`src/rtl/demux1pn_reg.sv`:
```
// -----------------------------------------------------------------------------
// demux1pn_reg
//
// Registered 1-to-N stream demultiplexer with valid/ready handshake.
// A single producer offers one word per cycle together with a destination
// index (sel) or a broadcast flag (bcast). The word is loaded into the
// one-entry output register of the chosen channel, or into every channel
// when broadcasting. All outputs except in_ready come straight from
// registers, so the block breaks timing paths between producer and consumers.
//
// A word whose sel does not name an existing channel is still accepted, but
// it is discarded. It raises a one-cycle err pulse and bumps a saturating
// drop counter.
//
// Parameters
//   DATA_W  width of a data word
//   N_OUT   number of output channels, 2 .. 2**SEL_W
//   SEL_W   width of the channel index
//   CNT_W   width of the saturating drop counter
//
// Ports
//   clk        in   rising-edge clock
//   rst_n      in   asynchronous reset, active-low
//   data_in    in   input word
//   sel        in   destination channel index
//   bcast      in   1 = deliver the word to every channel
//   in_valid   in   data_in/sel/bcast are valid
//   in_ready   out  block accepts this cycle (combinational from sel, bcast,
//                   out_ready and the channel state; never from in_valid)
//   out        out  channel i data = out[i*DATA_W +: DATA_W]
//   out_valid  out  channel i holds a word
//   out_ready  in   consumer i takes its word this cycle
//   err        out  one-cycle pulse per dropped (out-of-range sel) word
//   drop_cnt   out  number of dropped words, saturating at all-ones
// -----------------------------------------------------------------------------
module demux1pn_reg #(
  parameter int DATA_W = 8,
  parameter int N_OUT  = 4,
  parameter int SEL_W  = 2,
  parameter int CNT_W  = 8
) (
  input  logic                    clk,
  input  logic                    rst_n,
  input  logic [DATA_W-1:0]       data_in,
  input  logic [SEL_W-1:0]        sel,
  input  logic                    bcast,
  input  logic                    in_valid,
  output logic                    in_ready,
  output logic [N_OUT*DATA_W-1:0] out,
  output logic [N_OUT-1:0]        out_valid,
  input  logic [N_OUT-1:0]        out_ready,
  output logic                    err,
  output logic [CNT_W-1:0]        drop_cnt
);

  // ---------------------------------------------------------------------------
  // State
  // ---------------------------------------------------------------------------
  logic [N_OUT-1:0][DATA_W-1:0] data_q,  data_d;
  logic [N_OUT-1:0]             valid_q, valid_d;
  logic                         err_q,   err_d;
  logic [CNT_W-1:0]             cnt_q,   cnt_d;

  // ---------------------------------------------------------------------------
  // Handshake decode
  // ---------------------------------------------------------------------------
  logic [N_OUT-1:0] chan_free;  // channel can take a word this cycle
  logic [N_OUT-1:0] sel_hit;    // one-hot decode of sel over real channels
  logic             sel_ok;     // sel names an existing channel
  logic             accept;
  logic [N_OUT-1:0] load;       // per-channel load strobe
  logic             drop;       // accepted word with an out-of-range sel

  // A full channel is still free if its consumer drains it in the same
  // cycle, which gives one word per cycle per channel under steady ready.
  assign chan_free = ~valid_q | out_ready;

  // NOTE: every signal written in an always_comb gets a default value at
  // the top of the block, so no path through it can infer a latch.
  always_comb begin
    sel_hit = '0;
    for (int i = 0; i < N_OUT; i++) begin
      sel_hit[i] = (sel == SEL_W'(i));
    end
  end

  // When sel is out of range, sel_hit is all zero.
  assign sel_ok = |sel_hit;

  // Broadcast is all-or-none. It waits until every channel is free, so a
  // stalled consumer never causes a partial delivery. A bad sel is always
  // ready, because that word is consumed and discarded.
  always_comb begin
    in_ready = 1'b1;
    if (bcast) begin
      in_ready = &chan_free;
    end else if (sel_ok) begin
      in_ready = |(sel_hit & chan_free);
    end
  end

  assign accept = in_valid & in_ready;

  always_comb begin
    load = '0;
    if (accept) begin
      load = bcast ? {N_OUT{1'b1}} : sel_hit;
    end
  end

  assign drop = accept & ~bcast & ~sel_ok;

  // ---------------------------------------------------------------------------
  // Next-state logic
  // ---------------------------------------------------------------------------
  // Per channel:
  //   load             -> take the new word, stay / become valid
  //   ready, no load   -> word consumed, valid clears, data keeps last value
  //   otherwise        -> hold (stalled words are never overwritten)
  always_comb begin
    data_d  = data_q;
    valid_d = valid_q;
    for (int i = 0; i < N_OUT; i++) begin
      if (load[i]) begin
        data_d[i]  = data_in;
        valid_d[i] = 1'b1;
      end else if (out_ready[i]) begin
        valid_d[i] = 1'b0;
      end
    end
  end

  always_comb begin
    err_d = drop;
    cnt_d = cnt_q;
    if (drop && (cnt_q != {CNT_W{1'b1}})) begin
      cnt_d = cnt_q + CNT_W'(1);
    end
  end

  // ---------------------------------------------------------------------------
  // Registers
  // ---------------------------------------------------------------------------
  // NOTE: the data registers are reset as well as the valid bits. Outputs
  // must read back as zero during reset, and N_OUT words are cheap to clear.
  // NOTE: sequential state is updated only with non-blocking assignments.
  // Every register then samples the pre-edge value of every other register.
  always_ff @(posedge clk or negedge rst_n) begin
    if (!rst_n) begin
      data_q  <= '0;
      valid_q <= '0;
      err_q   <= 1'b0;
      cnt_q   <= '0;
    end else begin
      data_q  <= data_d;
      valid_q <= valid_d;
      err_q   <= err_d;
      cnt_q   <= cnt_d;
    end
  end

  // ---------------------------------------------------------------------------
  // Outputs
  // ---------------------------------------------------------------------------
  // Packed layout places channel i at bits [i*DATA_W +: DATA_W].
  assign out       = data_q;
  assign out_valid = valid_q;
  assign err       = err_q;
  assign drop_cnt  = cnt_q;

endmodule

```
`config.mk`:
```
export PLATFORM = ihp-sg13g2
export DESIGN_NAME = demux1pn_reg
export DESIGN_NICKNAME = d
export VERILOG_FILES = /design/src/rtl/demux1pn_reg.sv
export SDC_FILE = /design/constraint.sdc
export NUM_CORES = 1
export LEC_CHECK = 0
export BUFFER_PORTS_ARGS = -buffer_cell sg13g2_buf_2
export CAP_MARGIN = 20
export CORE_UTILIZATION = 50
export CTS_CLUSTER_SIZE = 7
export DETAILED_ROUTE_END_ITERATION = 12
export PLACE_DENSITY = 0.95
export SLEW_MARGIN = 20
export SYNTH_ARGS = -nofsm -noshare
export SYNTH_HDL_FRONTEND = slang
export SYNTH_SLANG_ARGS = --single-unit
```
`constraint.sdc`:
```
create_clock -name clk -period 2.8 [get_ports clk]
set_input_delay 0.84 -clock clk [delete_from_list [all_inputs] [get_ports clk]]
set_output_delay 0.84 -clock clk [all_outputs]
set_load 0.005 [all_outputs]
```
==> impl_metrics.ini, run 1 <==
[run_status]
outcome = complete, no violations

[sta]
hold_violations = 0
slew-limit-headroom_pct = 83.6
maxClockFrequency_ghz = 0.430
drv_fanout = 0
finClkSkew_ns = 0.00299
rsz0062_at_grt = no
tightest_slew_ns = 0.411
min_period_over_period_pct = 83.1
finalMaxSlewViolations = 0
fin_setup_tns_ns = 0
finalCriticalPeriod_ns = 2.33
setup_viol_count_final = 0

[layout]
drive_gt1_share_pct = 35.6
synthToLayoutAreaGrowth_pct = 23.1
fillCellCount = 258
final_cell_mix = buf_2, dfrbpq_1, mux2_1
n_antenna_cell = 0
mostFrequentLayoutCell = buf_2
post-route-util_pct = 63.9
nNetsFinal = 196

[setup_path]
end_kind = primary output
reg2reg_depth = 6
slowest_stage = a22oi_1
r2r-end = out[8]
crit_chain = buf_2 -> inv_1 -> o21ai_1 -> a22oi_1 -> and3_1 -> buf_2
crit_top_cell = buf_2
r2r_setup_slack_ns = 1.41
rr_startpoint = out_valid[2]
critical-path-top-delay-family = compound AO/OA/AOI/OAI gates
cp.arrival_ns = 1.49
cp_max_fo = 5
crit_required_ns = 1.96
cp.buffers_inverters = 3
worstSetupStartpointType = primary input
crit_type = primary input to primary output
slowest_delay_ns = 0.19

[route]
drc_errors = 0
postRouteWirelength_um = 5320
vias_per_cell = 5.54
drt_first_pass_iters = 4
ant_nets = 0
via_count = 998
routedWlPerCell_um = 29.6
drtIter0Drc = 40

[floorplanning]
dieArea_um2 = 11900
io_pins = 64
taps = 0
die_w_um = 109
row_count = 19
die_y_um = 109
start_util_pct = 51.9
coreArea_um2 = 5270

[global_route]
antenna_found_initial = 0
grt_pass1_wl_um = 8220
use_metal4_pct = 0
grt_pass1_vias = 1136
grt_max_degree = 9
grt_remaining_overflow = 0
grt-busiest-layer = Metal2
use_metal3_pct = 9.03
grtUsageTotal_pct = 6.49
use_metal2_pct = 18.2

[min_path]
worstHoldEndpoint = out[30]
min_from = out[30]
holdPathStages = 1
hold_path.class = flop to flop

[yosys]
ys_warn_count = 1
seq_area_frac_synth_pct = 64.4
ys_ff_latch = 36
syn_inst = 109
ys_types = 19
syn_area_um2 = 2740
postSynthAreaPerCell_um2 = 25.1

[power_and_ir_drop]
switching_share_pct = 18.2
power_density_nw_per_um2 = 427
power.leakage_uw = 0.139
clock_power_share_pct = 16.0
internal_power_uw = 1180
netSwitchingPower_uw = 263
power_frac_comb_pct = 19.0
worst_ir_drop_vdd_mv = 1.56
pwr-share-seq_pct = 65.0

[cts]
ctsHoldBuffers = 0
clk_latency_ns = 0.21
path_clk_slew_ns = 0.04
htree_num_levels = 3
cts_resized = 0
clock_tree.buffer_depth = 2
postCtsSetupBuffers = 0
cts_buffers = 9
cts_root_buffer = buf_4
cts_tree = built
clock_sinks = 36

[place]
dp_hpwl_um = 4420
port_buffers = 54
gp_congestion = 0.541

[job]
cap_violations = 0
## power groups by stage
stage	combinational (uW)	clock, uW	sequential, uW
global placement	270	0	938
global route	296	259	949
finish	274	231	936
floorplan	123	0	935
detailed placement	278	0	944
CTS	277	238	939
## registers in the layout, summed over array words and instances, names as in the netlist
name,count
out_valid,4
out,32
## how the worst max path moves through the flow
stage / slack [ns] / startpoint / end / depth (start not counted)
global placement: 0.55 / sel[1] / in_ready / 5
floorplan: 0.71 / sel[1] / in_ready / 3
finish: 0.47 / bcast / in_ready / 6
global route: 0.43 / bcast / in_ready / 6
CTS: 0.49 / bcast / in_ready / 6
detailed placement: 0.49 / bcast / in_ready / 6
## through the flow
stage          std cells  area, um2  setup WS [ns]  hold WS (ns)  power [uW]
3_5_place_dp         167       3220          0.489         0.310        1220
6_report             180       3370          0.475         0.316        1440
2_1_floorplan        117       2800          0.706         0.292        1060
4_1_cts              180       3370          0.487         0.321        1450
5_1_grt              180       3370          0.433         0.330        1500
3_3_place_gp         167       3220          0.546         0.307        1210
## worst register-to-register path: cells and delay by family, from the launching register on
family / cells / stage delay (ns)
AO/OA/AOI/OAI: 1 / 0.06
buffers and inverters: 1 / 0.23
flip-flops: 1 / 0.19
multiplexers: 1 / 0.17
AND/OR/NAND/NOR: 3 / 0.62
## logic make-up after synthesis
kind of cell / after synthesis / share of synthesized area [%]
other cells: 1 / 0.265
flops: 36 / 64.4
buf+inv: 15 / 5.23
compound gates: 5 / 1.85
simple gates: 20 / 7.09
mux: 32 / 21.2
## cell usage after synthesis
cell / instances / share of area, %
a21o_1: 1 / 0.46
a22oi_1: 1 / 0.40
and2_1: 2 / 0.66
and3_1: 1 / 0.46
and4_1: 1 / 0.53
buf_1: 9 / 2.4
buf_4: 3 / 1.6
buf_8: 1 / 0.86
dfrbpq_1: 36 / 64
inv_1: 2 / 0.40
mux2_1: 32 / 21
nand2_1: 2 / 0.53
nand2b_1: 4 / 1.3
nand4_1: 3 / 1.2
nor2b_1: 5 / 1.7
o21ai_1: 3 / 0.99
or2_1: 1 / 0.33
or2_2: 1 / 0.40
tielo: 1 / 0.26
## layout make-up
class,count,area [um2],share of cell area (%)
clock buffer,9,131,3.87
clock inverter,4,21.8,0.646
inverter,2,10.9,0.323
multi-input combinational,57,826,24.5
sequential,36,1760,52.3
tie,9,65.3,1.94
timing repair buffer,63,555,16.5
## metal layers
| layer | wire length, um | up-vias |
|---|---|---|
| Metal5 | 0 | - |
| Metal4 | 97 | 0 |
| Metal3 | 2150 | 21 |
| Metal2 | 3080 | 445 |
| Metal1 | - | 532 |
Note: power is estimated with default switching activity, not from simulation.
==> run 2, diff against run 1 <==
- CORE_UTILIZATION: 50 -> 48
- PLACE_DENSITY: 0.95 -> 0.92
- clock period: 2.8 -> 2.4 ns (I/O delays scaled with it)
==> run 2 against run 1 <==
Routed wire length increased by 2.3%. Clock-buffer cell count unchanged. Via count increased by 4.3%. Sequential share of layout area decreased by 0.34 points. Utilization decreased by 0.82 points.
==> impl_metrics.ini, run 2 (same netlist as run 1, synthesis figures left out) <==
[power_and_ir_drop]
power_density_nw_per_um2 = 498
power.leakage_uw = 0.149
worst_ir_drop_vdd_mv = 2.61

[setup_path]
crit_top_cell = buf_2
slowest_stage = a22oi_1
rr_startpoint = out_valid[1]
end_kind = primary output
cp.buffers_inverters = 3
slowest_delay_ns = 0.18
crit_type = primary input to primary output
worstSetupStartpointType = primary input
critical-path-top-delay-family = compound AO/OA/AOI/OAI gates
crit_required_ns = 1.68
cp.arrival_ns = 1.37
cp_max_fo = 5
crit_start = bcast
crit_chain = buf_2 -> inv_1 -> o21ai_1 -> a22oi_1 -> and3_1 -> buf_2

[place]
gp_congestion = 0.542
place_ws_ns = 0.334
port_buffers = 54
dp_hpwl_um = 4440

[floorplanning]
coreArea_um2 = 5380
taps = 0
die_y_um = 111
row_count = 19
io_pins = 64
die_w_um = 111
dieArea_um2 = 12200
start_util_pct = 50.9

[global_route]
grt_remaining_overflow = 0
antenna_found_initial = 0
grt_pass1_vias = 1123
grtUsageTotal_pct = 6.53
grt_max_degree = 9
grt_pass1_wl_um = 8240

[sta]
slew-limit-headroom_pct = 91.5
finalCriticalPeriod_ns = 2.09
fin_setup_tns_ns = 0
maxClockFrequency_ghz = 0.479
drv_fanout = 0
tightest_slew_ns = 0.212
final.setup.worst_slack_ns = 0.314
finalMaxSlewViolations = 0
hold_violations = 0
whs_ns = 0.317
min_period_over_period_pct = 86.9
rsz0062_at_grt = no
finClkSkew_ns = 0.00548
setup_viol_count_final = 0

[cts]
htree_num_levels = 3
cts_buffers = 9
clk_latency_ns = 0.22
postCtsSetupBuffers = 0
clock_sinks = 36
path_clk_slew_ns = 0.04
ctsHoldBuffers = 0
cts_root_buffer = buf_4
cts_resized = 0
clock_tree.buffer_depth = 2
cts_tree = built

[layout]
largest_reg_flops = 32
nNetsFinal = 199
drive_gt1_share_pct = 35.0
synthToLayoutAreaGrowth_pct = 23.9
n_antenna_cell = 0
mostFrequentLayoutCell = buf_2
post-route-util_pct = 63.1
final_cell_mix = buf_2, dfrbpq_1, mux2_1, buf_1

[job]
cap_violations = 0

[route]
drtIter0Drc = 60
postRouteWirelength_um = 5440
via_count = 1041
drt_first_pass_iters = 4
drc_errors = 0
vias_per_cell = 5.69
routedWlPerCell_um = 29.7
ant_nets = 0

[run_status]
outcome = complete, no violations

[min_path]
min_from = out[8]
hold_path.class = flop to flop
[run 2: cell types whose count changed in the layout (fill, tap and decap cells not counted)]
cell and delta:
buf_1 +3
[run 2: metal layers]
layer / routed length (um) / up-vias / share of wire (%) / track usage, %
Metal4: 106 / 0 / 1.9 / 0
Metal2: 2990 / 486 / 55 / 16.8
Metal1: - / 535 / - / -
Metal3: 2340 / 20 / 43 / 10.2
Metal5: 0 / - / 0 / 0
[run 2: report_power, final]
part | internal, uW | switching, uW | total (uW)
registers | 1030 | 59.2 | 1090
clock network | 142 | 134 | 277
logic | 201 | 121 | 321
total | 1370 | 314 | 1690
[run 2: cell type report]
cell class | count | area (um2)
fillers | 254 | 1980
flip-flops and latches | 36 | 1760
multi-input cells | 57 | 826
repair buffers | 66 | 577
clock buffers | 9 | 131
tie cells | 9 | 65.3
clock inverters | 4 | 21.8
inverters | 2 | 10.9
[run 2: final timing paths]
kind	endpoint	slack (ns)	cells after the start
setup / recovery	in_ready	0.31	6
hold / removal	out[8]	0.32	1
setup reg to reg	out[2]	1.13	5
hold reg to reg	out[8]	0.32	1
max in group asynchronous	out[1]	1.20	3
min in group asynchronous	out_valid[1]	0.73	1
[run 2: per-stage QoR]
stage | cells | power [uW] | area, um2
after global routing | 183 | 1760 | 3390
after global placement | 170 | 1410 | 3240
after CTS | 183 | 1700 | 3390
final | 183 | 1690 | 3390
after floorplan | 117 | 1230 | 2800
after detailed placement | 170 | 1430 | 3240
==> run 3, diff against run 2 <==
- ABC_AREA: unset -> 1
- CORE_UTILIZATION: 48 -> 50
- HOLD_SLACK_MARGIN: unset -> 0.03
==> run 3 against run 2 <==
Sequential power hardly changed. Synthesized area is 17% higher. Utilization is 0.43 points higher. Maximum frequency is 6.3% higher. Non-clock buffer count is 11 higher. Largest power group unchanged. Highest routed layer unchanged.
==> impl_metrics.ini, run 3 <==
[floorplanning]
start_util_pct = 53.4
coreArea_um2 = 6020
taps = 0
die_w_um = 115
dieArea_um2 = 13300
die_y_um = 115
io_pins = 64
row_count = 20

[layout]
final_cell_mix = buf_2, nand2_1, dfrbpq_1, nand2_2, nand4_1
fillCellCount = 305
n_antenna_cell = 0
mostFrequentLayoutCell = buf_2
multi_input_area_um2 = 1150
synthToLayoutAreaGrowth_pct = 19.1
drive_gt1_share_pct = 37.9
largest_reg_flops = 32
area.sequential_um2 = 1760
nNetsFinal = 277
fin_cells = 261

[place]
dp_cells = 248
dp_hpwl_um = 5080
port_buffers = 54
gp_congestion = 0.509

[power_and_ir_drop]
power_density_nw_per_um2 = 435
power.leakage_uw = 0.161
worst_ir_drop_vdd_mv = 2.92
fin_total_pwr_uw = 1670

[route]
metal4_length_um = 165
vias_per_cell = 5.57
via_count = 1453
wl_metal2_um = 3200
routedWlPerCell_um = 24.6
ant_nets = 0
drt_first_pass_iters = 4
dr_wl_metal3_um = 3060
postRouteWirelength_um = 6430
drc_errors = 0
drtIter0Drc = 77

[yosys]
synth_area_leader_cell = dfrbpq_1
seq_area_frac_synth_pct = 54.9
synthSimpleGateAreaFrac_pct = 35.8
syn_area_um2 = 3220
ys_warn_count = 1
postSynthAreaPerCell_um2 = 17.5
synthXorXnorAreaFrac_pct = 0
synth_comb_area_leader = simple AND/OR/NAND/NOR gates
synth_top_cell_area_share_pct = 54.9
synthMuxAreaShare_pct = 0
synth_compound_area_share_pct = 0
ys_ff_latch = 36
synthTopCellsByArea = dfrbpq_1, nand2_2, nand4_1
ys_types = 14
synth_ff_type = dfrbpq_1
yosysMostFrequentCell = nand2_1
syn_inst = 184
synthTopCellsByCount = nand2_1, dfrbpq_1, nand2_2, nand4_1, buf_1

[global_route]
grt_pass1_vias = 1506
grt_remaining_overflow = 0
antenna_found_initial = 0
grtUsageTotal_pct = 6.92
grt_max_degree = 9
grt_pass1_wl_um = 9600

[cts]
cts_root_buffer = buf_4
postCtsSetupBuffers = 0
cts_buffers = 9
htree_num_levels = 3
cts_resized = 0
ctsHoldBuffers = 0
clk_latency_ns = 0.23
cts_tree = built
path_clk_slew_ns = 0.04
clock_sinks = 36
clock_tree.buffer_depth = 2

[job]
cap_violations = 0

[setup_path]
end_kind = primary output
crit_type = primary input to primary output
worstSetupStartpointType = primary input
r2r_setup_slack_ns = 1.21
cp.arrival_ns = 1.24
cp_max_fo = 6
crit_required_ns = 1.68

[sta]
setup_viol_count_final = 0
fin_setup_tns_ns = 0
drv_fanout = 0
finClkSkew_ns = 0.00672
whs_ns = 0.290
slew-limit-headroom_pct = 89.8
tightest_slew_ns = 0.257
min_period_over_period_pct = 81.7
finalMaxSlewViolations = 0
finalCriticalPeriod_ns = 1.96
maxClockFrequency_ghz = 0.510
rsz0062_at_grt = no
hold_violations = 0

[min_path]
hold_path.class = flop to flop

[run_status]
outcome = complete, no violations
run 3: path summary, 6_finish.rpt:
| check | to | depth (start not counted) | start |
|---|---|---|---|
| max in group asynchronous | out[12] | 3 | rst_n |
| min in group asynchronous | out[20] | 1 | rst_n |
| setup / recovery | in_ready | 8 | sel[1] |
| setup reg to reg | out[26] | 9 | out_valid[3] |
| hold reg to reg | out[25] | 2 | out[25] |
| hold / removal | out[25] | 2 | out[25] |
run 3: area by class of cell:
type | count | area share, %
tie cells | 9 | 1.71
flip-flops and latches | 36 | 46.1
clock buffers | 9 | 3.41
repair buffers | 77 | 17.2
inverters | 3 | 1.04
multi-input cells | 123 | 30.0
clock inverters | 4 | 0.569
run 3: metrics by stage:
stage	util (%)	setup slack (ns)	cell area, um2
2_1_floorplan	-	0.492	3270
3_3_place_gp	61.0	0.467	3680
3_5_place_dp	61.0	0.442	3680
4_1_cts	63.6	0.437	3830
5_1_grt	63.6	0.398	3830
6_report	63.6	0.438	3830
run 3: critical path, stage by stage:
cell and delay, ns:
buf_2 0.09, inv_4 0.03, nand2_2 0.03, nand2_2 0.06, nand2_2 0.04, nand2_2 0.05, nor2_2 0.11, buf_2 0.11
run 3: per-layer routing:
layer   global-route usage (%)  part of all wire (%)  vias up
Metal5                       0                     0        -
Metal4                       0                   2.6        0
Metal3                    11.6                    48       33
Metal2                    16.7                    50      641
Metal1                       -                     -      779
run 3: logic make-up after synthesis:
family | after synthesis
buffers and inverters | 24
and+or+nand+nor | 123
DFF | 36
other | 1
run 3: report_power, final:
part	total [uW]	switching (uW)	internal (uW)
clock	277	135	142
combinational	322	163	159
sequential	1070	54.7	1010
total	1670	352	1310
